The PDK used here is ASAP7 with modified .lib files: the timing, capacitance and power values were changed, while the .lef, .gds and wire RC files are unchanged. All results below are for the modified .lib, and differ from what the original PDK gives.

==> src/rtl/outfifo_arbiter_rr.sv <==
// Round-robin packet-granular arbiter merging per-thread output FIFOs onto one datapath.
// Supports strict rotation or work-conserving skip, with a minimum inter-grant gap.
module outfifo_arbiter_rr #(
    parameter int NUM_THREADS    = 4,
    parameter int DATAPATH_WIDTH = 64,
    parameter int CTRL_WIDTH     = 8,
    parameter int THREAD_BITS    = 2,
    parameter int STRICT_ORDER   = 1,
    parameter int GAP_CYCLES     = 2
) (
    input  logic                                  clk,
    input  logic                                  reset,
    input  logic [NUM_THREADS-1:0]                thread_done,
    input  logic [NUM_THREADS*DATAPATH_WIDTH-1:0] df_out_data_in,
    input  logic [NUM_THREADS*CTRL_WIDTH-1:0]     df_out_ctrl_in,
    input  logic [NUM_THREADS-1:0]                df_out_wr_in,
    input  logic [NUM_THREADS-1:0]                df_out_wr_early_in,
    input  logic                                  out_rdy,
    output logic [DATAPATH_WIDTH-1:0]             out_data_out,
    output logic [CTRL_WIDTH-1:0]                 out_ctrl_out,
    output logic                                  out_wr_out,
    output logic [NUM_THREADS-1:0]                fifo_start_read,
    output logic [NUM_THREADS-1:0]                fifo_read_done,
    output logic [THREAD_BITS-1:0]                cur_thread
);

    typedef enum logic [1:0] {IDLE, GAP, OWN} state_t;

    localparam logic [3:0] GAP_LIMIT = 4'(GAP_CYCLES);

    state_t                 state_q, state_d;
    logic [THREAD_BITS-1:0] cur_thread_q, cur_thread_d;
    logic [NUM_THREADS-1:0] rdy_q, rdy_d;
    logic [NUM_THREADS-1:0] start_read_q, start_read_d;
    logic [NUM_THREADS-1:0] read_done_q, read_done_d;
    logic [3:0]             cnt_q, cnt_d;
    logic                   out_rdy_q, out_rdy_d;

    logic                   cand_valid;
    logic [THREAD_BITS-1:0] cand_idx;
    logic                   handoff;
    logic [NUM_THREADS-1:0] grant_mask;
    int                     scan_idx;

    // Candidate: in IDLE start from thread 0 (strict) or lowest ready; otherwise scan
    // after the owner, with the owner itself checked last so a sole ready thread re-wins.
    always_comb begin
        cand_valid = 1'b0;
        cand_idx   = '0;
        scan_idx   = 0;
        if (state_q == IDLE) begin
            if (STRICT_ORDER != 0) begin
                cand_valid = rdy_q[0];
            end else begin
                for (int i = NUM_THREADS - 1; i >= 0; i--) begin
                    if (rdy_q[i]) begin
                        cand_valid = 1'b1;
                        cand_idx   = THREAD_BITS'(i);
                    end
                end
            end
        end else if (STRICT_ORDER != 0) begin
            scan_idx   = (int'(cur_thread_q) + 1) % NUM_THREADS;
            cand_valid = rdy_q[THREAD_BITS'(scan_idx)];
            cand_idx   = THREAD_BITS'(scan_idx);
        end else begin
            for (int k = NUM_THREADS; k >= 1; k--) begin
                scan_idx = (int'(cur_thread_q) + k) % NUM_THREADS;
                if (rdy_q[THREAD_BITS'(scan_idx)]) begin
                    cand_valid = 1'b1;
                    cand_idx   = THREAD_BITS'(scan_idx);
                end
            end
        end
    end

    always_comb begin
        state_d      = state_q;
        cur_thread_d = cur_thread_q;
        start_read_d = '0;
        read_done_d  = '0;
        grant_mask   = '0;
        handoff      = 1'b0;
        out_rdy_d    = out_rdy;
        cnt_d        = (cnt_q == 4'hF) ? cnt_q : cnt_q + 4'd1;
        unique case (state_q)
            IDLE: begin
                cnt_d   = '0;
                handoff = cand_valid;
            end
            GAP: begin
                if (cnt_d >= GAP_LIMIT) state_d = OWN;
            end
            OWN: begin
                handoff = !df_out_wr_early_in[cur_thread_q] && (out_rdy || out_rdy_q) && cand_valid;
            end
            default: state_d = IDLE;
        endcase
        if (handoff) begin
            state_d                = GAP;
            cur_thread_d           = cand_idx;
            cnt_d                  = '0;
            start_read_d[cand_idx] = 1'b1;
            grant_mask[cand_idx]   = 1'b1;
            if (state_q == OWN) read_done_d[cur_thread_q] = 1'b1;
        end
        // A done arriving in the decision cycle or the pulse cycle is the packet being consumed.
        rdy_d = (rdy_q | thread_done) & ~grant_mask & ~start_read_q;
    end

    always_ff @(posedge clk) begin
        if (reset) begin
            state_q      <= IDLE;
            cur_thread_q <= '0;
            rdy_q        <= '0;
            start_read_q <= '0;
            read_done_q  <= '0;
            cnt_q        <= '0;
            out_rdy_q    <= 1'b0;
        end else begin
            state_q      <= state_d;
            cur_thread_q <= cur_thread_d;
            rdy_q        <= rdy_d;
            start_read_q <= start_read_d;
            read_done_q  <= read_done_d;
            cnt_q        <= cnt_d;
            out_rdy_q    <= out_rdy_d;
        end
    end

    always_comb begin
        out_data_out = '0;
        out_ctrl_out = '0;
        out_wr_out   = 1'b0;
        if (state_q != IDLE) begin
            out_data_out = df_out_data_in[int'(cur_thread_q)*DATAPATH_WIDTH +: DATAPATH_WIDTH];
            out_ctrl_out = df_out_ctrl_in[int'(cur_thread_q)*CTRL_WIDTH +: CTRL_WIDTH];
            out_wr_out   = df_out_wr_in[cur_thread_q];
        end
    end

    assign fifo_start_read = start_read_q;
    assign fifo_read_done  = read_done_q;
    assign cur_thread      = cur_thread_q;

endmodule

==> config.mk <==
export PLATFORM = asap7
export DESIGN_NAME = outfifo_arbiter_rr
export DESIGN_NICKNAME = d
export VERILOG_FILES = /design/src/rtl/outfifo_arbiter_rr.sv
export SDC_FILE = /design/constraint.sdc
export NUM_CORES = 1
export LEC_CHECK = 0
export BUFFER_PORTS_ARGS = -buffer_cell BUFx2_ASAP7_75t_R
export CORE_MARGIN = 0.75
export CORE_UTILIZATION = 44
export CORNER = TC
export CTS_CLUSTER_SIZE = 25
export DETAILED_ROUTE_END_ITERATION = 6
export PLACE_DENSITY = 0.84
export SYNTH_ARGS = -nofsm -noshare
export SYNTH_HDL_FRONTEND = slang
export SYNTH_SLANG_ARGS = --single-unit
export TC_NLDM_LIB_FILES = /design/modified/asap7sc7p5t_AO_RVT_TT_nldm_211120.lib /design/modified/asap7sc7p5t_INVBUF_RVT_TT_nldm_220122.lib /design/modified/asap7sc7p5t_OA_RVT_TT_nldm_211120.lib /design/modified/asap7sc7p5t_SIMPLE_RVT_TT_nldm_211120.lib /design/modified/asap7sc7p5t_SEQ_RVT_TT_nldm_220123.lib
==> constraint.sdc <==
# times in ps, capacitances in fF
create_clock -name clk -period 340 [get_ports clk]
set_input_delay 51 -clock clk [delete_from_list [all_inputs] [get_ports clk]]
set_output_delay 51 -clock clk [all_outputs]
set_load 0.5 [all_outputs]
==> asap7_excerpts/config.mk <==
# Some lines of asap7/config.mk
# A value set with ?= is a default, which the design's own settings replace.
export DONT_USE_CELLS          = *x1p*_ASAP7* *xp*_ASAP7*
export DONT_USE_CELLS          += SDF* ICG*
export IO_PLACER_H             ?= M4
export IO_PLACER_V             ?= M5
export MIN_ROUTING_LAYER       ?= M2
export MIN_CLK_ROUTING_LAYER   ?= M4
export MAX_ROUTING_LAYER       ?= M7
==> asap7_excerpts/tech.lef <==
# Some lines of asap7/lef/asap7_tech_1x_201209.lef
LAYER M2
  TYPE ROUTING ;
  DIRECTION HORIZONTAL ;
  WIDTH 0.018 ;
  PITCH 0.045 0.036 ;
END M2
LAYER M3
  TYPE ROUTING ;
  DIRECTION VERTICAL ;
  PITCH 0.036 ;
  WIDTH 0.018 ;
END M3
LAYER M4
  TYPE ROUTING ;
  DIRECTION HORIZONTAL ;
  PITCH 0.048 ;
  WIDTH 0.024 ;
END M4
LAYER M5
  TYPE ROUTING ;
  DIRECTION VERTICAL ;
  PITCH 0.048 ;
  WIDTH 0.024 ;
END M5
LAYER M6
  TYPE ROUTING ;
  DIRECTION HORIZONTAL ;
  PITCH 0.064 ;
  WIDTH 0.032 ;
END M6
LAYER M7
  TYPE ROUTING ;
  DIRECTION VERTICAL ;
  PITCH 0.064 ;
  WIDTH 0.032 ;
  TYPE ROUTING ;
  DIRECTION VERTICAL ;
END M7
# Some lines of asap7/lef/asap7sc7p5t_28_R_1x_220121a.lef
SITE asap7sc7p5t
  CLASS CORE ;
  SIZE 0.054 BY 0.270 ;
END asap7sc7p5t
==> asap7_excerpts/setRC.tcl <==
# Some lines of asap7/setRC.tcl
# Resistance in kohm and capacitance in fF, per um of wire. Final timing uses extracted values instead.
set_layer_rc -layer M2 -resistance 4.62311E-02 -capacitance 1.84542E-01
set_layer_rc -layer M3 -resistance 3.63251E-02 -capacitance 1.53955E-01
set_layer_rc -layer M4 -resistance 2.03083E-02 -capacitance 1.89434E-01
set_layer_rc -layer M5 -resistance 1.93005E-02 -capacitance 1.71593E-01
set_layer_rc -layer M6 -resistance 1.18619E-02 -capacitance 1.76146E-01
set_layer_rc -layer M7 -resistance 1.25311E-02 -capacitance 1.47030E-01
set_wire_rc -signal -resistance 3.23151E-02 -capacitance 1.73323E-01
set_wire_rc -clock -resistance 5.13971E-02 -capacitance 1.44549E-01
==> asap7_excerpts/modified/cells.lib <==
/* Modified .lib (not the original ASAP7 values) */
/* Excerpt of the modified library that the flow read. Cells: for some kinds of gate, the type with
   the most instances after synthesis of run 1. It also covers part of the worst setup path after
   layout of run 1. Delay tables are given for some arcs of that path, cut to the rows and columns
   near its slews and loads. Of an arc's conditions, only those that set its delay on the path are
   kept. Further tables are examples, with their first few index points only. Units and nominal
   conditions, the same in each file, are given once. Other cells, attributes and tables are
   omitted. */
/* /design/modified/asap7sc7p5t_AO_RVT_TT_nldm_211120.lib (modified) */
library (asap7sc7p5t_AO_RVT_TT_nldm_211120) {
  delay_model : table_lookup;
  capacitive_load_unit (1,ff);
  leakage_power_unit : "1pW";
  time_unit : "1ps";
  voltage_unit : "1V";
  input_threshold_pct_fall : 50;
  input_threshold_pct_rise : 50;
  nom_voltage : 0.7;
  output_threshold_pct_fall : 50;
  output_threshold_pct_rise : 50;
  slew_lower_threshold_pct_fall : 10;
  slew_lower_threshold_pct_rise : 10;
  slew_upper_threshold_pct_fall : 90;
  slew_upper_threshold_pct_rise : 90;
  lu_table_template (delay_template_7x7_x1) {
    variable_1 : input_net_transition;
    variable_2 : total_output_net_capacitance;
  }
  power_lut_template (power_template_7x7_x1) {
    variable_1 : input_transition_time;
    variable_2 : total_output_net_capacitance;
  }
  cell (AO21x1_ASAP7_75t_R) {
    area : 0.08748;
    leakage_power () {
      value : 78.8665;
    }
    pin (Y) {
      direction : output;
      function : "(A1 * A2) + (B)";
      max_capacitance : 46.08;
      timing () {
        related_pin : "B";
        timing_sense : positive_unate;
        timing_type : combinational;
        when : "(!A1 * A2)";
        cell_fall (delay_template_7x7_x1) {
          index_1 ("5, 10");
          index_2 ("0.72, 1.44, 2.88");
          values ( \
            "19.1452, 21.9523, 26.7977", \
            "20.2937, 23.1011, 27.9435" \
          );
        }
      }
      internal_power () {
        related_pin : "B";
        when : "(!A1 * !A2)";
        rise_power (power_template_7x7_x1) {
          index_1 ("5, 10");
          index_2 ("0.72, 1.44, 2.88");
          values ( \
            "0.133415, 0.138766, 0.143147", \
            "0.127924, 0.132973, 0.137515" \
          );
        }
      }
    }
    pin (A1) {
      direction : input;
      capacitance : 0.539344;
      rise_capacitance : 0.539344;
      fall_capacitance : 0.531055;
    }
    pin (A2) {
      direction : input;
      capacitance : 0.552919;
      rise_capacitance : 0.552919;
      fall_capacitance : 0.552522;
    }
    pin (B) {
      direction : input;
      capacitance : 0.553615;
      rise_capacitance : 0.547575;
      fall_capacitance : 0.553615;
    }
  }
}
/* /design/modified/asap7sc7p5t_INVBUF_RVT_TT_nldm_220122.lib (modified) */
library (asap7sc7p5t_INVBUF_RVT_TT_nldm_211120) {
  lu_table_template (delay_template_7x7_x1) {
    variable_1 : input_net_transition;
    variable_2 : total_output_net_capacitance;
  }
  cell (BUFx12f_ASAP7_75t_R) {
    area : 0.26244;
    pin (Y) {
      direction : output;
      function : "A";
      max_capacitance : 368.64;
      timing () {
        related_pin : "A";
        timing_sense : positive_unate;
        timing_type : combinational;
        cell_fall (delay_template_7x7_x1) {
          index_1 ("5, 10, 20, 40, 80");
          index_2 ("5.76, 11.52");
          values ( \
            "20.804, 23.8254", \
            "23.1954, 26.225", \
            "27.6768, 30.6953", \
            "35.3137, 38.4319", \
            "45.7704, 49.1432" \
          );
        }
      }
    }
    pin (A) {
      direction : input;
      capacitance : 1.96802;
      rise_capacitance : 1.96802;
      fall_capacitance : 1.96678;
    }
  }
  cell (BUFx2_ASAP7_75t_R) {
    area : 0.0729;
    leakage_power () {
      value : 85.9484;
    }
    pin (Y) {
      direction : output;
      function : "A";
      max_capacitance : 92.16;
    }
    pin (A) {
      direction : input;
      capacitance : 0.448794;
      rise_capacitance : 0.448794;
      fall_capacitance : 0.448753;
    }
  }
  cell (INVx1_ASAP7_75t_R) {
    area : 0.04374;
    leakage_power () {
      value : 24.5562;
    }
    pin (Y) {
      direction : output;
      function : "!A";
      max_capacitance : 46.08;
      timing () {
        related_pin : "A";
        timing_sense : negative_unate;
        timing_type : combinational;
        cell_rise (delay_template_7x7_x1) {
          index_1 ("5, 10");
          index_2 ("0.72, 1.44");
          values ( \
            "6.42365, 9.15236", \
            "8.0904, 10.8028" \
          );
        }
      }
    }
    pin (A) {
      direction : input;
      capacitance : 0.657124;
      rise_capacitance : 0.657124;
      fall_capacitance : 0.656826;
    }
  }
}
/* /design/modified/asap7sc7p5t_OA_RVT_TT_nldm_211120.lib (modified) */
library (asap7sc7p5t_OA_RVT_TT_nldm_211120) {
  lu_table_template (delay_template_7x7_x1) {
    variable_1 : input_net_transition;
    variable_2 : total_output_net_capacitance;
  }
  power_lut_template (power_template_7x7_x1) {
    variable_1 : input_transition_time;
    variable_2 : total_output_net_capacitance;
  }
  cell (OA211x2_ASAP7_75t_R) {
    area : 0.11664;
    leakage_power () {
      value : 61.7939;
    }
    pin (Y) {
      direction : output;
      function : "(A1 * B * C) + (A2 * B * C)";
      max_capacitance : 92.16;
      timing () {
        related_pin : "B";
        timing_sense : positive_unate;
        timing_type : combinational;
        when : "(A1 * A2 * C)";
        cell_fall (delay_template_7x7_x1) {
          index_1 ("10, 20");
          index_2 ("1.44, 2.88");
          values ( \
            "41.9924, 46.601", \
            "45.7548, 50.3413" \
          );
        }
      }
      internal_power () {
        related_pin : "C";
        when : "(!A1 * A2 * B)";
        rise_power (power_template_7x7_x1) {
          index_1 ("5, 10");
          index_2 ("1.44, 2.88");
          values ( \
            "0.198872, 0.205404", \
            "0.196789, 0.203468" \
          );
        }
      }
    }
    pin (A1) {
      direction : input;
      capacitance : 0.390474;
      rise_capacitance : 0.386498;
      fall_capacitance : 0.390474;
    }
    pin (A2) {
      direction : input;
      capacitance : 0.413526;
      rise_capacitance : 0.413321;
      fall_capacitance : 0.413526;
    }
    pin (B) {
      direction : input;
      capacitance : 0.31505;
      rise_capacitance : 0.31505;
      fall_capacitance : 0.310039;
    }
    pin (C) {
      direction : input;
      capacitance : 0.323563;
      rise_capacitance : 0.323563;
      fall_capacitance : 0.316685;
    }
  }
}
/* /design/modified/asap7sc7p5t_SIMPLE_RVT_TT_nldm_211120.lib (modified) */
library (asap7sc7p5t_SIMPLE_RVT_TT_nldm_211120) {
  lu_table_template (delay_template_7x7_x1) {
    variable_1 : input_net_transition;
    variable_2 : total_output_net_capacitance;
  }
  power_lut_template (power_template_7x7_x1) {
    variable_1 : input_transition_time;
    variable_2 : total_output_net_capacitance;
  }
  cell (AND2x2_ASAP7_75t_R) {
    area : 0.08748;
    leakage_power () {
      value : 100.357;
    }
    pin (Y) {
      direction : output;
      function : "(A * B)";
      max_capacitance : 92.16;
      internal_power () {
        related_pin : "B";
        rise_power (power_template_7x7_x1) {
          index_1 ("5, 10, 20");
          index_2 ("1.44, 2.88");
          values ( \
            "0.241634, 0.252573", \
            "0.236967, 0.247786", \
            "0.22856, 0.234839" \
          );
        }
      }
    }
    pin (A) {
      direction : input;
      capacitance : 0.45916;
      rise_capacitance : 0.45916;
      fall_capacitance : 0.446598;
    }
    pin (B) {
      direction : input;
      capacitance : 0.500006;
      rise_capacitance : 0.499724;
      fall_capacitance : 0.500006;
    }
  }
  cell (AND2x4_ASAP7_75t_R) {
    area : 0.1458;
    pin (Y) {
      direction : output;
      function : "(A * B)";
      max_capacitance : 184.32;
      timing () {
        related_pin : "A";
        timing_sense : positive_unate;
        timing_type : combinational;
        cell_fall (delay_template_7x7_x1) {
          index_1 ("10, 20, 40");
          index_2 ("2.88, 5.76");
          values ( \
            "16.1996, 18.5775", \
            "19.057, 21.4483", \
            "24.2131, 26.6026" \
          );
        }
      }
    }
    pin (A) {
      direction : input;
      capacitance : 0.971679;
      rise_capacitance : 0.971679;
      fall_capacitance : 0.950133;
    }
    pin (B) {
      direction : input;
      capacitance : 0.937096;
      rise_capacitance : 0.936177;
      fall_capacitance : 0.937096;
    }
  }
  cell (NAND2x1_ASAP7_75t_R) {
    area : 0.08748;
    leakage_power () {
      value : 44.7054;
    }
    pin (Y) {
      direction : output;
      function : "(!A) + (!B)";
      max_capacitance : 46.08;
      timing () {
        related_pin : "A";
        timing_sense : negative_unate;
        timing_type : combinational;
        cell_rise (delay_template_7x7_x1) {
          index_1 ("5, 10, 20");
          index_2 ("0.72, 1.44, 2.88");
          values ( \
            "7.67905, 9.87256, 14.1509", \
            "8.94845, 11.214, 15.478", \
            "11.6555, 13.8783, 18.1952" \
          );
        }
      }
    }
    pin (A) {
      direction : input;
      capacitance : 1.03969;
      rise_capacitance : 1.03969;
      fall_capacitance : 1.00167;
    }
    pin (B) {
      direction : input;
      capacitance : 1.03985;
      rise_capacitance : 1.03829;
      fall_capacitance : 1.03985;
    }
  }
  cell (NOR2x1_ASAP7_75t_R) {
    area : 0.08748;
    leakage_power () {
      value : 38.5695;
    }
    pin (Y) {
      direction : output;
      function : "(!A * !B)";
      max_capacitance : 46.08;
      timing () {
        related_pin : "A";
        timing_sense : negative_unate;
        timing_type : combinational;
        cell_rise (delay_template_7x7_x1) {
          index_1 ("5, 10");
          index_2 ("0.72, 1.44, 2.88");
          values ( \
            "7.97669, 10.388, 15.1384", \
            "9.26898, 11.6994, 16.4744" \
          );
        }
      }
    }
    pin (A) {
      direction : input;
      capacitance : 0.781061;
      rise_capacitance : 0.75172;
      fall_capacitance : 0.781061;
    }
    pin (B) {
      direction : input;
      capacitance : 0.7934;
      rise_capacitance : 0.7934;
      fall_capacitance : 0.791474;
    }
  }
  cell (OR2x2_ASAP7_75t_R) {
    area : 0.08748;
    leakage_power () {
      value : 111.138;
    }
    pin (Y) {
      direction : output;
      function : "(A) + (B)";
      max_capacitance : 92.16;
      timing () {
        related_pin : "B";
        timing_sense : positive_unate;
        timing_type : combinational;
        cell_fall (delay_template_7x7_x1) {
          index_1 ("10, 20, 40");
          index_2 ("1.44, 2.88");
          values ( \
            "32.0513, 36.6049", \
            "36.3379, 40.8923", \
            "44.2439, 48.8667" \
          );
        }
      }
    }
    pin (A) {
      direction : input;
      capacitance : 0.481381;
      rise_capacitance : 0.470685;
      fall_capacitance : 0.481381;
    }
    pin (B) {
      direction : input;
      capacitance : 0.494726;
      rise_capacitance : 0.494726;
      fall_capacitance : 0.493581;
    }
  }
}
/* /design/modified/asap7sc7p5t_SEQ_RVT_TT_nldm_220123.lib (modified) */
library (asap7sc7p5t_SEQ_RVT_TT_nldm_220123) {
  lu_table_template (delay_template_7x7) {
    variable_1 : input_net_transition;
    variable_2 : total_output_net_capacitance;
  }
  cell (DFFHQNx1_ASAP7_75t_R) {
    area : 0.2916;
    leakage_power () {
      value : 103.382;
    }
    pin (QN) {
      direction : output;
      function : "IQN";
      max_capacitance : 46.08;
    }
    pin (CLK) {
      direction : input;
      capacitance : 0.484231;
      rise_capacitance : 0.483956;
      fall_capacitance : 0.484231;
    }
    pin (D) {
      direction : input;
      capacitance : 0.569998;
      rise_capacitance : 0.569998;
      fall_capacitance : 0.56682;
    }
    ff (IQN,IQNN) {
      clocked_on : "CLK";
      next_state : "!D";
    }
  }
  cell (DFFHQNx3_ASAP7_75t_R) {
    area : 0.32076;
    pin (QN) {
      direction : output;
      function : "IQN";
      max_capacitance : 92.16;
      timing () {
        related_pin : "CLK";
        timing_sense : non_unate;
        timing_type : rising_edge;
        cell_fall (delay_template_7x7) {
          index_1 ("20, 40, 80");
          index_2 ("2.88, 5.76, 11.52");
          values ( \
            "71.8646, 79.3507, 90.6427", \
            "77.2717, 84.7569, 96.044", \
            "84.7019, 92.1745, 103.456" \
          );
        }
      }
    }
    pin (CLK) {
      direction : input;
      capacitance : 0.484767;
      rise_capacitance : 0.484767;
      fall_capacitance : 0.484492;
    }
    pin (D) {
      direction : input;
      capacitance : 0.569854;
      rise_capacitance : 0.569854;
      fall_capacitance : 0.567093;
    }
    ff (IQN,IQNN) {
      clocked_on : "CLK";
      next_state : "!D";
    }
  }
}
# results with the modified .lib
======== Yosys cells after proc, flatten, opt, wreduce, memory -nomap -nowiden ========
Cells that the tools add are included.
storage, ports and cells
  bits in writable memories ............... 0
  input port bits ......................... 303
  word-level logic and storage cells ...... 68
  output and inout port bits .............. 83
  memories ................................ 0
  memory bits (read-only) ................. 0
  latch bits .............................. 0
  register bits ........................... 21
cells by class
  add/sub/neg operators ................... 2
  equality and inequality tests ........... 6
  reductions and logical operators ........ 14
  bitwise logic cells ..................... 8
  $mul .................................... 0
  div/mod/pow operators ................... 0
  multiplexer cells ....................... 22
  shift operators ......................... 2
  $lt $le $gt $ge ......................... 6
operator list
  kind                                                                number
  variable part select 256 x 9 -> 64 bit                              1
  two-way mux 64 bit                                                  1
  variable part select 32 x 6 -> 8 bit                                1
  two-way mux 1 bit                                                   9
  AND 4 bit                                                           2
  two-way mux 4 bit                                                   2
  two-way mux 8 bit                                                   1
  NOT 4 bit                                                           2
  binary-select mux 1 bit (select 2 bit)                              3
  < comparator 2 x 3 -> 1 bit (second input constant)                 2
  OR reduction 3 bit                                                  2
  adder 4 x 1 -> 4 bit (second input constant)                        1
  demux 1 bit (select 2 bit)                                          2
  == test 4 bit (second input constant)                               1
  greater-or-equal comparator 2 x 1 -> 1 bit (second input constant)  2
  greater-or-equal comparator 4 x 2 -> 1 bit (second input constant)  1
  logical AND 1 bit                                                   4
  < comparator 2 x 4 -> 1 bit (second input constant)                 1
  two-way mux 2 bit                                                   2
  bitwise OR 4 bit                                                    1
  case mux 2 bit (2 select lines)                                     1
  AND reduction 2 bit                                                 2
  OR reduction 2 bit                                                  2
  inequality test 3 bit (second input constant)                       1
  11 further kinds                                                    13

======== Depth between registers and ports, before layout ========
Gate-level depths: netlist of run 1.
  depth in word-level cells ............... 11
  gate-level depth with buffers ........... 7
  gate-level depth less buffers ........... 4

======== Worst setup path after synthesis of run 1 ========
OpenSTA, ideal clock, no wires.
  path type ............................... register to output
  from .................................... reg cur_thread_q[1], in the netlist cur_thread[1]
  to ...................................... out out_ctrl_out[0]
  setup slack ............................. 38.2 ps
  stages on the path, launching flop included .. 8
  arrival time ............................ 250.8 ps
  path buffers ............................ 3
  required time ........................... 289.0 ps
  cell sequence ........................... DFFHQNx1 -> BUFx6f -> BUFx6f -> AND2x2 -> AO21x1 -> OR2x2 -> OA211x2 -> BUFx6f
on the way
  word-level cells in the longest chain between the ends .. 2
RTL lines
  element                               RTL line  source
  start, declared                       32        logic [THREAD_BITS-1:0] cur_thread_q, cur_thread_d;
  start signal, assigned                122       cur_thread_q <= cur_thread_d;
  variable part select 32 x 6 -> 8 bit  137       out_ctrl_out = df_out_ctrl_in[int'(cur_thread_q)*CTRL_WIDTH +: CTRL_WIDTH];
  two-way mux 8 bit                     135       if (state_q != IDLE) begin
  end, declared                         20        output logic [CTRL_WIDTH-1:0] out_ctrl_out,
No other way between the ends.

======== Final worst setup path of run 1 ========
  from .................................... reg cur_thread_q[1], in the netlist cur_thread[1]
  to ...................................... out out_data_out[37]
on the way
  word-level cells in the longest chain between the ends .. 2
RTL lines
  element                                 RTL line  source
  variable part select 256 x 9 -> 64 bit  136       out_data_out = df_out_data_in[int'(cur_thread_q)*DATAPATH_WIDTH +: DATAPATH_WIDTH];
  two-way mux 64 bit                      135
  end, declared                           19        output logic [DATAPATH_WIDTH-1:0] out_data_out,
No other way between the ends.

======== The excerpt's cells in the synthesized netlist of run 1 ========
cells by type
  cell                           number  area of all instances (um2)
  AND2x2                         147     12.860
  AO21x1                         147     12.860
  OA211x2                        79      9.215
  OR2x2                          75      6.561
  BUFx2                          61      4.447
  DFFHQNx1                       21      6.124
  INVx1                          19      0.831
  NAND2x1                        6       0.525
  NOR2x1                         5       0.437
  BUFx12f                        1       0.262
  types not in the excerpt (16)  113     13.734
  total                          674     67.855

======== Slew, load and delay along the final worst setup path of run 1 ========
Extracted parasitics: loads include the wires, and delays are computed at the effective capacitance, not at the whole load.
launch
  path type ............................... register to output
  launch clock arrival .................... 67.2 ps
arcs
  cell      timing arc  edges         wire delay to the input (ps)  slew at the input (ps)  fanout  load capacitance (fF)  arc delay (ps)  arrival at the output (ps)
  DFFHQNx3  CLK to QN   rise to fall  0.0                           30.4                    3       5.07                   80.3            147.5
  BUFx12f   A to Y      fall to fall  0.1                           36.5                    5       9.06                   35.5            183.1
  BUFx12f   A to Y      fall to fall  0.3                           15.3                    14      8.65                   26.4            209.8
  AND2x4    A to Y      fall to fall  2.0                           15.6                    1       0.71                   16.0            227.8
  AO21x1    B to Y      fall to fall  0.1                           4.8                     1       1.83                   23.1            251.0
  OR2x2     B to Y      fall to fall  0.3                           16.4                    1       0.90                   33.1            284.4
  OA211x2   B to Y      fall to fall  0.1                           14.5                    1       0.54                   40.8            325.4
  BUFx3     A to Y      fall to fall  0.0                           15.9                    1       0.88                   25.1            350.5
end of the path
  arrival time ............................ 350.6 ps
  required time ........................... 289.0 ps
  setup slack ............................. -61.6 ps

# results with the modified .lib
==> results.md, run 1 <==
* Outcome: finished with violations
* Failing checks: setup timing
* Longest Clk Path Bufs at 2
* Min cycle time layout at 401.6 ps
* M3 WL at 975 microns
* Yosys top cell by area: AND2x2
* Clk pin slew, worst setup/hold paths at 30 ps
* Hold_ws at 0.6927 ps
* Fin worst setup slack at -61.60 ps
* WS Path Type: reg -> out
* GR Overflow Total at 0
* Syn avg cell area at 0.1007 sq um
* Core area at 150.2 sq um
* Tot GR Track Use at 12.94%
* H-tree Lvls at 1
* Clock latency on the worst-skew pair at 68 ps
* Fin util at 62.94%
* Synth Instances at 674
* CTS Sinks at 21
* Yosys warns at 1
* Synth area leaders: AND2x2 19%, AO21x1 19%, OA211x2 14%
* Mapped Nets at 977
* M2 Wirelength at 725 microns
* P_leak at 66.22 nW
* DR iter-0 viols at 160
* Final Hold Viols at 0
* Worst-path maximum fanout at 14
* Final setup vio count at 74
* Startpoint Class: flop
* Pwr Density at 4363 nW/um^2
* CTS tree: built
* Post-synthesis sequential area ratio at 9.024%
* Ant. Diodes at 0
* Final layout net count at 1,286
* Internal reg-to-reg setup slack at 24 ps
* CTS Buf Count at 3
* IO Port Bufs at 385
* Final worst path period share at 118.1%
* Die W at 13.92 microns
* Cell Area, Synth at 67.86 sq um
* Reg2reg path depth at 8
* Top cell type's share of synthesized area at 18.95%
* Pre-antenna DRT Iters at 4
* Slew Viols, Final at 0
* Routability congestion estimate at 0.6059
* Peak supply drop at 0.001969 V
* Final Non-Filler Cells at 1,072
* Crit path DAT at 351 ps
* RSZ-0062 raised after global routing: true
* Aggregate routed wire length at 2.304 mm
* Min-delay src: out_rdy
* Worst hold-check path type: in -> reg
* I/O pin count at 386
* Detailed-route DRC error count at 0
* Worst-Margin Slew at 115.7 ps
* Placed cell area at 87.38 sq um
* Hold EP: out_rdy_q$_SDFF_PP0_
* Worst setup EP type: output pin
* WP data required at 289 ps
* Initial Util at 45.16%
* Synth unique cells at 26
* M4 wire length at 400 microns
* Pwr Total at 0.0004126 W
* Max_slew headroom at 63.84%
* Vias at 7,380
* Final instance area at 94.57 sq um
* Critical R2R Capture: state_q[0]$_SDFFE_PP0P_
* Largest net degree at the start of global routing at 59
* WHS Path Cells at 2
* Worst r2r src: cur_thread[1]$_SDFFE_PP0P_
* Commonest non-fill, non-tap cell in the layout: BUFx2
* Cells after DPL at 1,035
* Die height at 13.92 microns
* Cell Rows at 45
* Area grow syn2layout at 39.36%
* Full die area at 193.7 sq um
* Fin Clk Skew at 2.808 ps
* First-pass GRT wire length at 3.287 mm
* Max cap viols at 0
* Vias in the first global route at 6,836
* Share of cells above drive strength 1 at 77.29%
* Fmax at 2490 MHz
* Vias per inst at 6.884
* DPL Wire Length at 1.731 mm
* CTS root buf: BUFx4
* ANT nets after route at 0
* #FFs+latches synth at 21
* Drt wl/cell at 2.149 microns
* Most frequent cells in the layout: 363 x BUFx2, 147 x AO21x1, 141 x AND2x2
flip-flops by register name, indices dropped and copies added (netlist names):
name and cells:
cur_thread 2, rdy_q 4, cnt_q 4, out_rdy_q 1, state_q 2, fifo_start_read 4, fifo_read_done 4
kinds of logic (layout without fill, tap and decap cells):
| kind of cell | count (synthesis) | in the layout | share of synthesized area, % |
|---|---|---|---|
| flops | 21 | 21 | 9.024 |
| compound gates | 237 | 237 | 35.05 |
| buf+inv | 158 | 466 | 21.92 |
| simple gates | 258 | 258 | 34.01 |
critical path, cell delays in order (launching register included):
cell and delay, ps:
DFFHQNx3 80, BUFx12f 35, BUFx12f 26, AND2x4 16
AO21x1 23, OR2x2 33, OA211x2 41, BUFx3 25
worst max path at each step:
| stage | from | to | slack [ps] |
|---|---|---|---|
| 2_1_floorplan | cur_thread[1]$_SDFFE_PP0P_ | out_ctrl_out[0] | 38 |
| 4_1_cts | cur_thread[1]$_SDFFE_PP0P_ | out_data_out[37] | -58 |
| 5_1_grt | cur_thread[1]$_SDFFE_PP0P_ | out_data_out[26] | -66 |
| 3_3_place_gp | cur_thread[1]$_SDFFE_PP0P_ | out_data_out[37] | 16 |
| 3_5_place_dp | cur_thread[1]$_SDFFE_PP0P_ | out_data_out[12] | 13 |
| 6_report | cur_thread[1]$_SDFFE_PP0P_ | out_data_out[37] | -62 |
area by class of cell:
| type | instances | area [sq um] |
|---|---|---|
| Clock inverter | 1 | 0.05832 |
| Inverter | 20 | 1.035 |
| Sequential cell | 21 | 6.167 |
| Clock buffer | 3 | 0.3062 |
| Timing Repair Buffer | 442 | 37.16 |
| Fill cell | 814 | 55.68 |
| Tap cell | 90 | 2.624 |
| Multi-Input combinational cell | 495 | 47.21 |
per-stage QoR:
| stage | setup WS (ps) | TNS [ps] |
|---|---|---|
| global placement | 15.63 | 0 |
| CTS | -57.89 | -3893 |
| finish | -61.60 | -4068 |
| floorplan | 38.24 | 0 |
| global route | -66.44 | -4617 |
| detailed placement | 12.70 | 0 |
power breakdown:
| part | internal (W) | switching, W |
|---|---|---|
| Combinational | 0.000222 | 0.0000772 |
| Clock | 0.0000231 | 0.0000228 |
| Sequential | 0.0000638 | 0.00000367 |
cell usage after synthesis:
master    instances
AND2x2          147
AO21x1          147
OA211x2          79
OR2x2            75
BUFx2            61
BUFx6f           45
BUFx3            31
DFFHQNx1         21
INVx1            19
AND4x1           11
NAND2x1           6
NOR2x1            5
AND3x1            4
AND5x1            4
OA21x2            4
AO211x2           2
NOR3x1            2
OAI21x1           2
OR3x1             2
AO221x1           1
AO31x2            1
BUFx12f           1
INVx2             1
NAND3x1           1
OA31x2            1
OR4x1             1
what timing repair did:
item                       CTS  global route
gates cloned                 7             9
hold buffers                 0             0
pin swaps                    0             2
setup buffers                3            14
gates resized for setup     33            55
setup endpoints to repair   74            74
metal layers:
layer / GRT usage [%] / up-vias / share of wire [%]
M6: 0 / 0 / 0
M1: - / 2846 / -
M4: 5.810 / 230 / 17
M2: 27.72 / 3514 / 31
M7: 0 / - / 0
M5: 5.886 / 0 / 8.8
M3: 24.05 / 790 / 42
(Power assumes the default switching activity.)
==> run 2: changes to the inputs <==
==> constraint.sdc (replaced) <==
# times in ps, capacitances in fF
create_clock -name clk -period 400 [get_ports clk]
set_input_delay 60 -clock clk [delete_from_list [all_inputs] [get_ports clk]]
set_output_delay 60 -clock clk [all_outputs]
set_load 0.5 [all_outputs]
# results with the modified .lib
==> results.md, run 2 (synthesis gave the netlist of run 1 again) <==
* I/O pin count at 386
* P_leak at 62.89 nW
* Outcome: finished with violations
* CTS root buf: BUFx4
* Place WS at 56.33 ps
* Slowest stage cell, crit path: DFFHQNx3
* Die W at 13.92 microns
* M2 GRT Util at 28.67%
* Vias in the first global route at 6,663
* Slew Viols, Final at 0
* Crit path DAT at 370 ps
* Min-delay src: out_rdy
* IO Port Bufs at 385
* Largest stage delay, worst path at 70 ps
* Tot GR Track Use at 13.12%
* Commonest non-fill, non-tap cell in the layout: BUFx2
* First-pass GRT wire length at 3.296 mm
* Core area at 150.2 sq um
* Routing usage on M4 at 6.180%
* CTS tree: built
* Final setup vio count at 67
* Final layout net count at 1,264
* Fin Clk Skew at 3.244 ps
* Pre-antenna DRT Iters at 4
* H-tree Lvls at 1
* Global routing usage on M3 at 23.49%
* Worst Setup SP: cur_thread[1]$_SDFFE_PP0P_
* Final Hold Viols at 0
* Detailed-route DRC error count at 0
* Worst r2r src: cur_thread[1]$_SDFFE_PP0P_
* RSZ-0062 raised after global routing: true
* Peak supply drop at 0.002051 V
* Cell Rows at 45
* Area grow syn2layout at 35.99%
* Pwr Density at 3925 nW/um^2
* Vias per inst at 6.966
* Startpoint Class: flop
* Drt wl/cell at 2.175 microns
* Area occupied by multi-input gates at 47.04 sq um
* Fill count at 795
* Fin util at 61.42%
* Hold_ws at 10.08 ps
* Worst-path maximum fanout at 37
* Failing checks: setup timing
* CTS Buf Count at 3
* Most frequent cells in the layout: 326 x BUFx2, 147 x AO21x1, 144 x AND2x2
* Aggregate routed wire length at 2.284 mm
* Fin Setup TNS at -1253 ps
* Full die area at 193.7 sq um
* Worst setup EP type: output pin
* Min cycle time layout at 430.3 ps
* WS Path Type: reg -> out
* DPL Wire Length at 1.671 mm
* CTS Sinks at 21
* Max cap viols at 0
* Max_slew headroom at 63.58%
* Die height at 13.92 microns
* Routability congestion estimate at 0.6046
* GRT busiest layer: M2
* WP buf/inv at 4
* Pwr Total at 0.0003622 W
* Vias at 7,314
* Largest net degree at the start of global routing at 53
* GR Overflow Total at 0
* Clk pin slew, worst setup/hold paths at 29 ps
* Worst hold-check path type: in -> reg
* WP data required at 340 ps
* Crit path max-delay family: buffers and inverters
* ANT nets after route at 0
* DR iter-0 viols at 189
* Initial Util at 45.16%
* Clock latency on the worst-skew pair at 68 ps
* Longest Clk Path Bufs at 2
* Fin worst setup slack at -30.28 ps
* Cells along the critical path: BUFx12f, INVx13, BUFx6f, AO21x1, OR2x2, OA211x2, BUFx3
* Fmax at 2324 MHz
* Worst-Margin Slew at 116.5 ps
* Share of cells above drive strength 1 at 76.77%
* Storage element area at 6.167 sq um
* Ant. Diodes at 0
* Final worst path period share at 107.6%
## run 2: cell count changes in the layout (fill, tap and decap cells not counted), moves of 3 or more
cell,before,now
AND2x4,6,3
BUFx2,363,326
BUFx3,43,68
BUFx6f,16,8
BUFx12f,16,12
AND2x2,141,144
## run 2: cell type report
type / instances / area share, %
multi-input cells: 495 / 50.97
clock buffers: 4 / 0.4424
inverters: 20 / 1.153
well taps: 90 / 2.844
flip-flops and latches: 21 / 6.684
repair buffers: 420 / 37.90
## run 2: metrics by stage
step,instance area [sq um],cells
floorplan,67.86,674
global placement,86.42,1026
detailed placement,86.42,1026
CTS,90.75,1045
global route,92.28,1050
finish,92.28,1050
## run 2: worst paths after layout
| kind | to | slack [ps] | cells past startpoint |
|---|---|---|---|
| max | out_data_out[37] | -30 | 7 |
| min | out_rdy_q$_SDFF_PP0_ | 10 | 2 |
| max reg2reg | state_q[0]$_SDFFE_PP0P_ | 105 | 6 |
| min reg2reg | cnt_q[3]$_SDFF_PP0_ | 64 | 2 |
## run 2: timing repair
item                                    4_1_cts  5_1_grt
endpoints found under the setup margin       73       73
hold buffers                                  0        0
gates cloned                                  8        6
pin swaps                                     1       21
resized for setup                            65       47
setup buffers                                 7        1
## run 2: report_power, final
part | switching [W] | internal, W | total (W)
Clock | 0.0000188 | 0.0000250 | 0.0000438
Combinational | 0.0000660 | 0.000195 | 0.000261
Sequential | 0.00000316 | 0.0000542 | 0.0000574
## run 2: layer usage
| layer | part of all wire (%) | wire length (microns) |
|---|---|---|
| M2 | 31 | 717 |
| M7 | 0 | 0 |
| M6 | 0 | 0 |
| M5 | 9.4 | 214 |
| M3 | 42 | 957 |
| M4 | 17 | 394 |
==> run 3: changes to the inputs <==
--- a/config.mk
+++ b/config.mk
@@ -7,11 +7,11 @@
 export LEC_CHECK = 0
 export BUFFER_PORTS_ARGS = -buffer_cell BUFx2_ASAP7_75t_R
 export CORE_MARGIN = 0.75
-export CORE_UTILIZATION = 44
+export CORE_UTILIZATION = 48
 export CORNER = TC
 export CTS_CLUSTER_SIZE = 25
 export DETAILED_ROUTE_END_ITERATION = 6
-export PLACE_DENSITY = 0.84
+export PLACE_DENSITY = 0.9
 export SYNTH_ARGS = -nofsm -noshare
 export SYNTH_HDL_FRONTEND = slang
 export SYNTH_SLANG_ARGS = --single-unit
==> constraint.sdc (replaced) <==
# times in ps, capacitances in fF
create_clock -name clk -period 554 [get_ports clk]
set_input_delay 83.1 -clock clk [delete_from_list [all_inputs] [get_ports clk]]
set_output_delay 83.1 -clock clk [all_outputs]
set_load 0.5 [all_outputs]
# results with the modified .lib
==> results.md, run 3 (synthesis gave the netlist of run 1 again) <==
* Area occupied by multi-input gates at 46.86 sq um
* Min cycle time layout at 529.1 ps
* CTS Sinks at 21
* M2 Wirelength at 642 microns
* Routability congestion estimate at 0.6078
* Reg2reg path depth at 4
* Clk pin slew, worst setup/hold paths at 31 ps
* Die height at 13.39 microns
* Clock latency on the worst-skew pair at 68 ps
* DPL Wire Length at 1.663 mm
* WS Path Type: reg -> out
* Final layout net count at 1,239
* Drt wl/cell at 2.036 microns
* M3 WL at 874 microns
* Fin Setup TNS at 0 ps
* DR iter-0 viols at 161
* WP data required at 471 ps
* M4 wire length at 370 microns
* Final Hold Viols at 0
* Longest Clk Path Bufs at 2
* Final setup vio count at 0
* Commonest non-fill, non-tap cell in the layout: BUFx2
* Detailed-route DRC error count at 0
* P_leak at 51.36 nW
* Die W at 13.39 microns
* Final instance area at 86.08 sq um
* Worst-path maximum fanout at 55
* First-pass GRT wire length at 3.125 mm
* CP Capture Point: out_data_out[9]
* Pwr Density at 2859 nW/um^2
* Vias per inst at 6.805
* Pre-antenna DRT Iters at 4
* Crit path DAT at 446 ps
* Initial Util at 49.20%
* Peak supply drop at 0.001135 V
* Most frequent cells in the layout: 385 x BUFx2, 147 x AND2x2, 147 x AO21x1
* Worst-Margin Slew at 182.0 ps
* Placed cell area at 85.69 sq um
* ANT nets after route at 0
* Fill count at 752
* Cells along the critical path: INVx3, BUFx4f, AO21x1, OR2x2, OA211x2, BUFx2
* Startpoint Class: flop
* Vias at 6,948
* CTS tree: built
* Max cap viols at 0
* Internal reg-to-reg setup slack at 238 ps
* Cell Rows at 43
* RSZ-0062 raised after global routing: false
* GR Overflow Total at 0
* Slew Viols, Final at 0
* Largest stage delay, worst path at 98 ps
* Largest net degree at the start of global routing at 85
* I/O pin count at 386
* Fin util at 62.41%
* H-tree Lvls at 1
* Hold_ws at 33.57 ps
* Worst setup EP type: output pin
* CTS root buf: BUFx4
* Share of cells above drive strength 1 at 76.15%
* IO Port Bufs at 385
* Vias in the first global route at 6,408
* Core area at 137.9 sq um
* Full die area at 179.3 sq um
* Tot GR Track Use at 13.28%
* Storage element area at 6.167 sq um
* CTS Buf Count at 3
* Aggregate routed wire length at 2.079 mm
* Worst hold-check path type: in -> reg
* Fmax at 1890 MHz
* Fin Clk Skew at 3.508 ps
* Ant. Diodes at 0
* Critical R2R Capture: fifo_start_read[0]$_SDFF_PP0_
* Worst Setup SP: cur_thread[1]$_SDFFE_PP0P_
* Slowest stage cell, crit path: DFFHQNx3
* Max_slew headroom at 43.12%
* Setup Fix Bufs, Post-CTS at 0
* Area grow syn2layout at 26.86%
* Outcome: finished, final reports clean
* Final worst path period share at 95.50%
* Worst r2r src: cur_thread[1]$_SDFFE_PP0P_
-- run 3: changes by cell type in the layout (fill, tap and decap cells not counted), sizes merged --
| cell | before | now |
|---|---|---|
| BUF | 424 | 398 |
| INV | 20 | 21 |
-- run 3: metrics by stage --
| step | instances | setup slack, ps | total power [W] |
|---|---|---|---|
| after floorplan | 674 | 220.1 | 0.0001961 |
| after global placement | 1017 | 109.7 | 0.0002186 |
| after detailed placement | 1017 | 107.2 | 0.0002198 |
| after CTS | 1021 | 31.07 | 0.0002465 |
| after global routing | 1021 | 19.33 | 0.0002547 |
| final | 1021 | 24.92 | 0.0002461 |
-- run 3: cell type report --
type	instances	share of cell area, %
multi-input combinational	495	54.44
clock inverter	1	0.06775
timing repair buffer	395	33.99
inverter	20	1.067
clock buffer	3	0.3557
sequential	21	7.165
tap	86	2.913
-- run 3: routing by layer --
| metal | part of all wire [%] | vias to the layer above | global-route usage, % |
|---|---|---|---|
| M2 | 31 | 3269 | 28.87 |
| M5 | 9.2 | 0 | 5.914 |
| M7 | 0 | - | 0 |
| M4 | 18 | 213 | 6.492 |
| M3 | 42 | 714 | 24.03 |
| M1 | - | 2752 | - |
| M6 | 0 | 0 | 0 |
-- run 3: worst min-delay path by stage --
stage,from,to,cells past startpoint
after floorplan,cnt_q[3]$_SDFF_PP0_,cnt_q[3]$_SDFF_PP0_,2
after global placement,cnt_q[3]$_SDFF_PP0_,cnt_q[3]$_SDFF_PP0_,2
after detailed placement,cnt_q[3]$_SDFF_PP0_,cnt_q[3]$_SDFF_PP0_,2
after CTS,out_rdy,out_rdy_q$_SDFF_PP0_,2
after global routing,out_rdy,out_rdy_q$_SDFF_PP0_,2
final,out_rdy,out_rdy_q$_SDFF_PP0_,2
-- run 3: worst max-delay path, delay by kind of cell, from the launching register on --
family / cells / cell delay [ps]
simple gates: 1 / 28
buf+inv: 3 / 158
flops: 1 / 98
compound gates: 2 / 72
-- run 3: repair_timing --
| item | in CTS | in global routing |
|---|---|---|
| hold buffers | 0 | 0 |
| gates resized for setup | 0 | 1 |
| endpoints found under the setup margin | 0 | 1 |
-- run 3: power by group --
| group | total [W] | switching [W] | internal, W |
|---|---|---|---|
| Sequential | 0.0000414 | 0.00000228 | 0.0000391 |
| Combinational | 0.000177 | 0.0000463 | 0.000130 |
| Clock | 0.0000280 | 0.0000139 | 0.0000142 |
| Total | 0.000246 | 0.0000625 | 0.000184 |
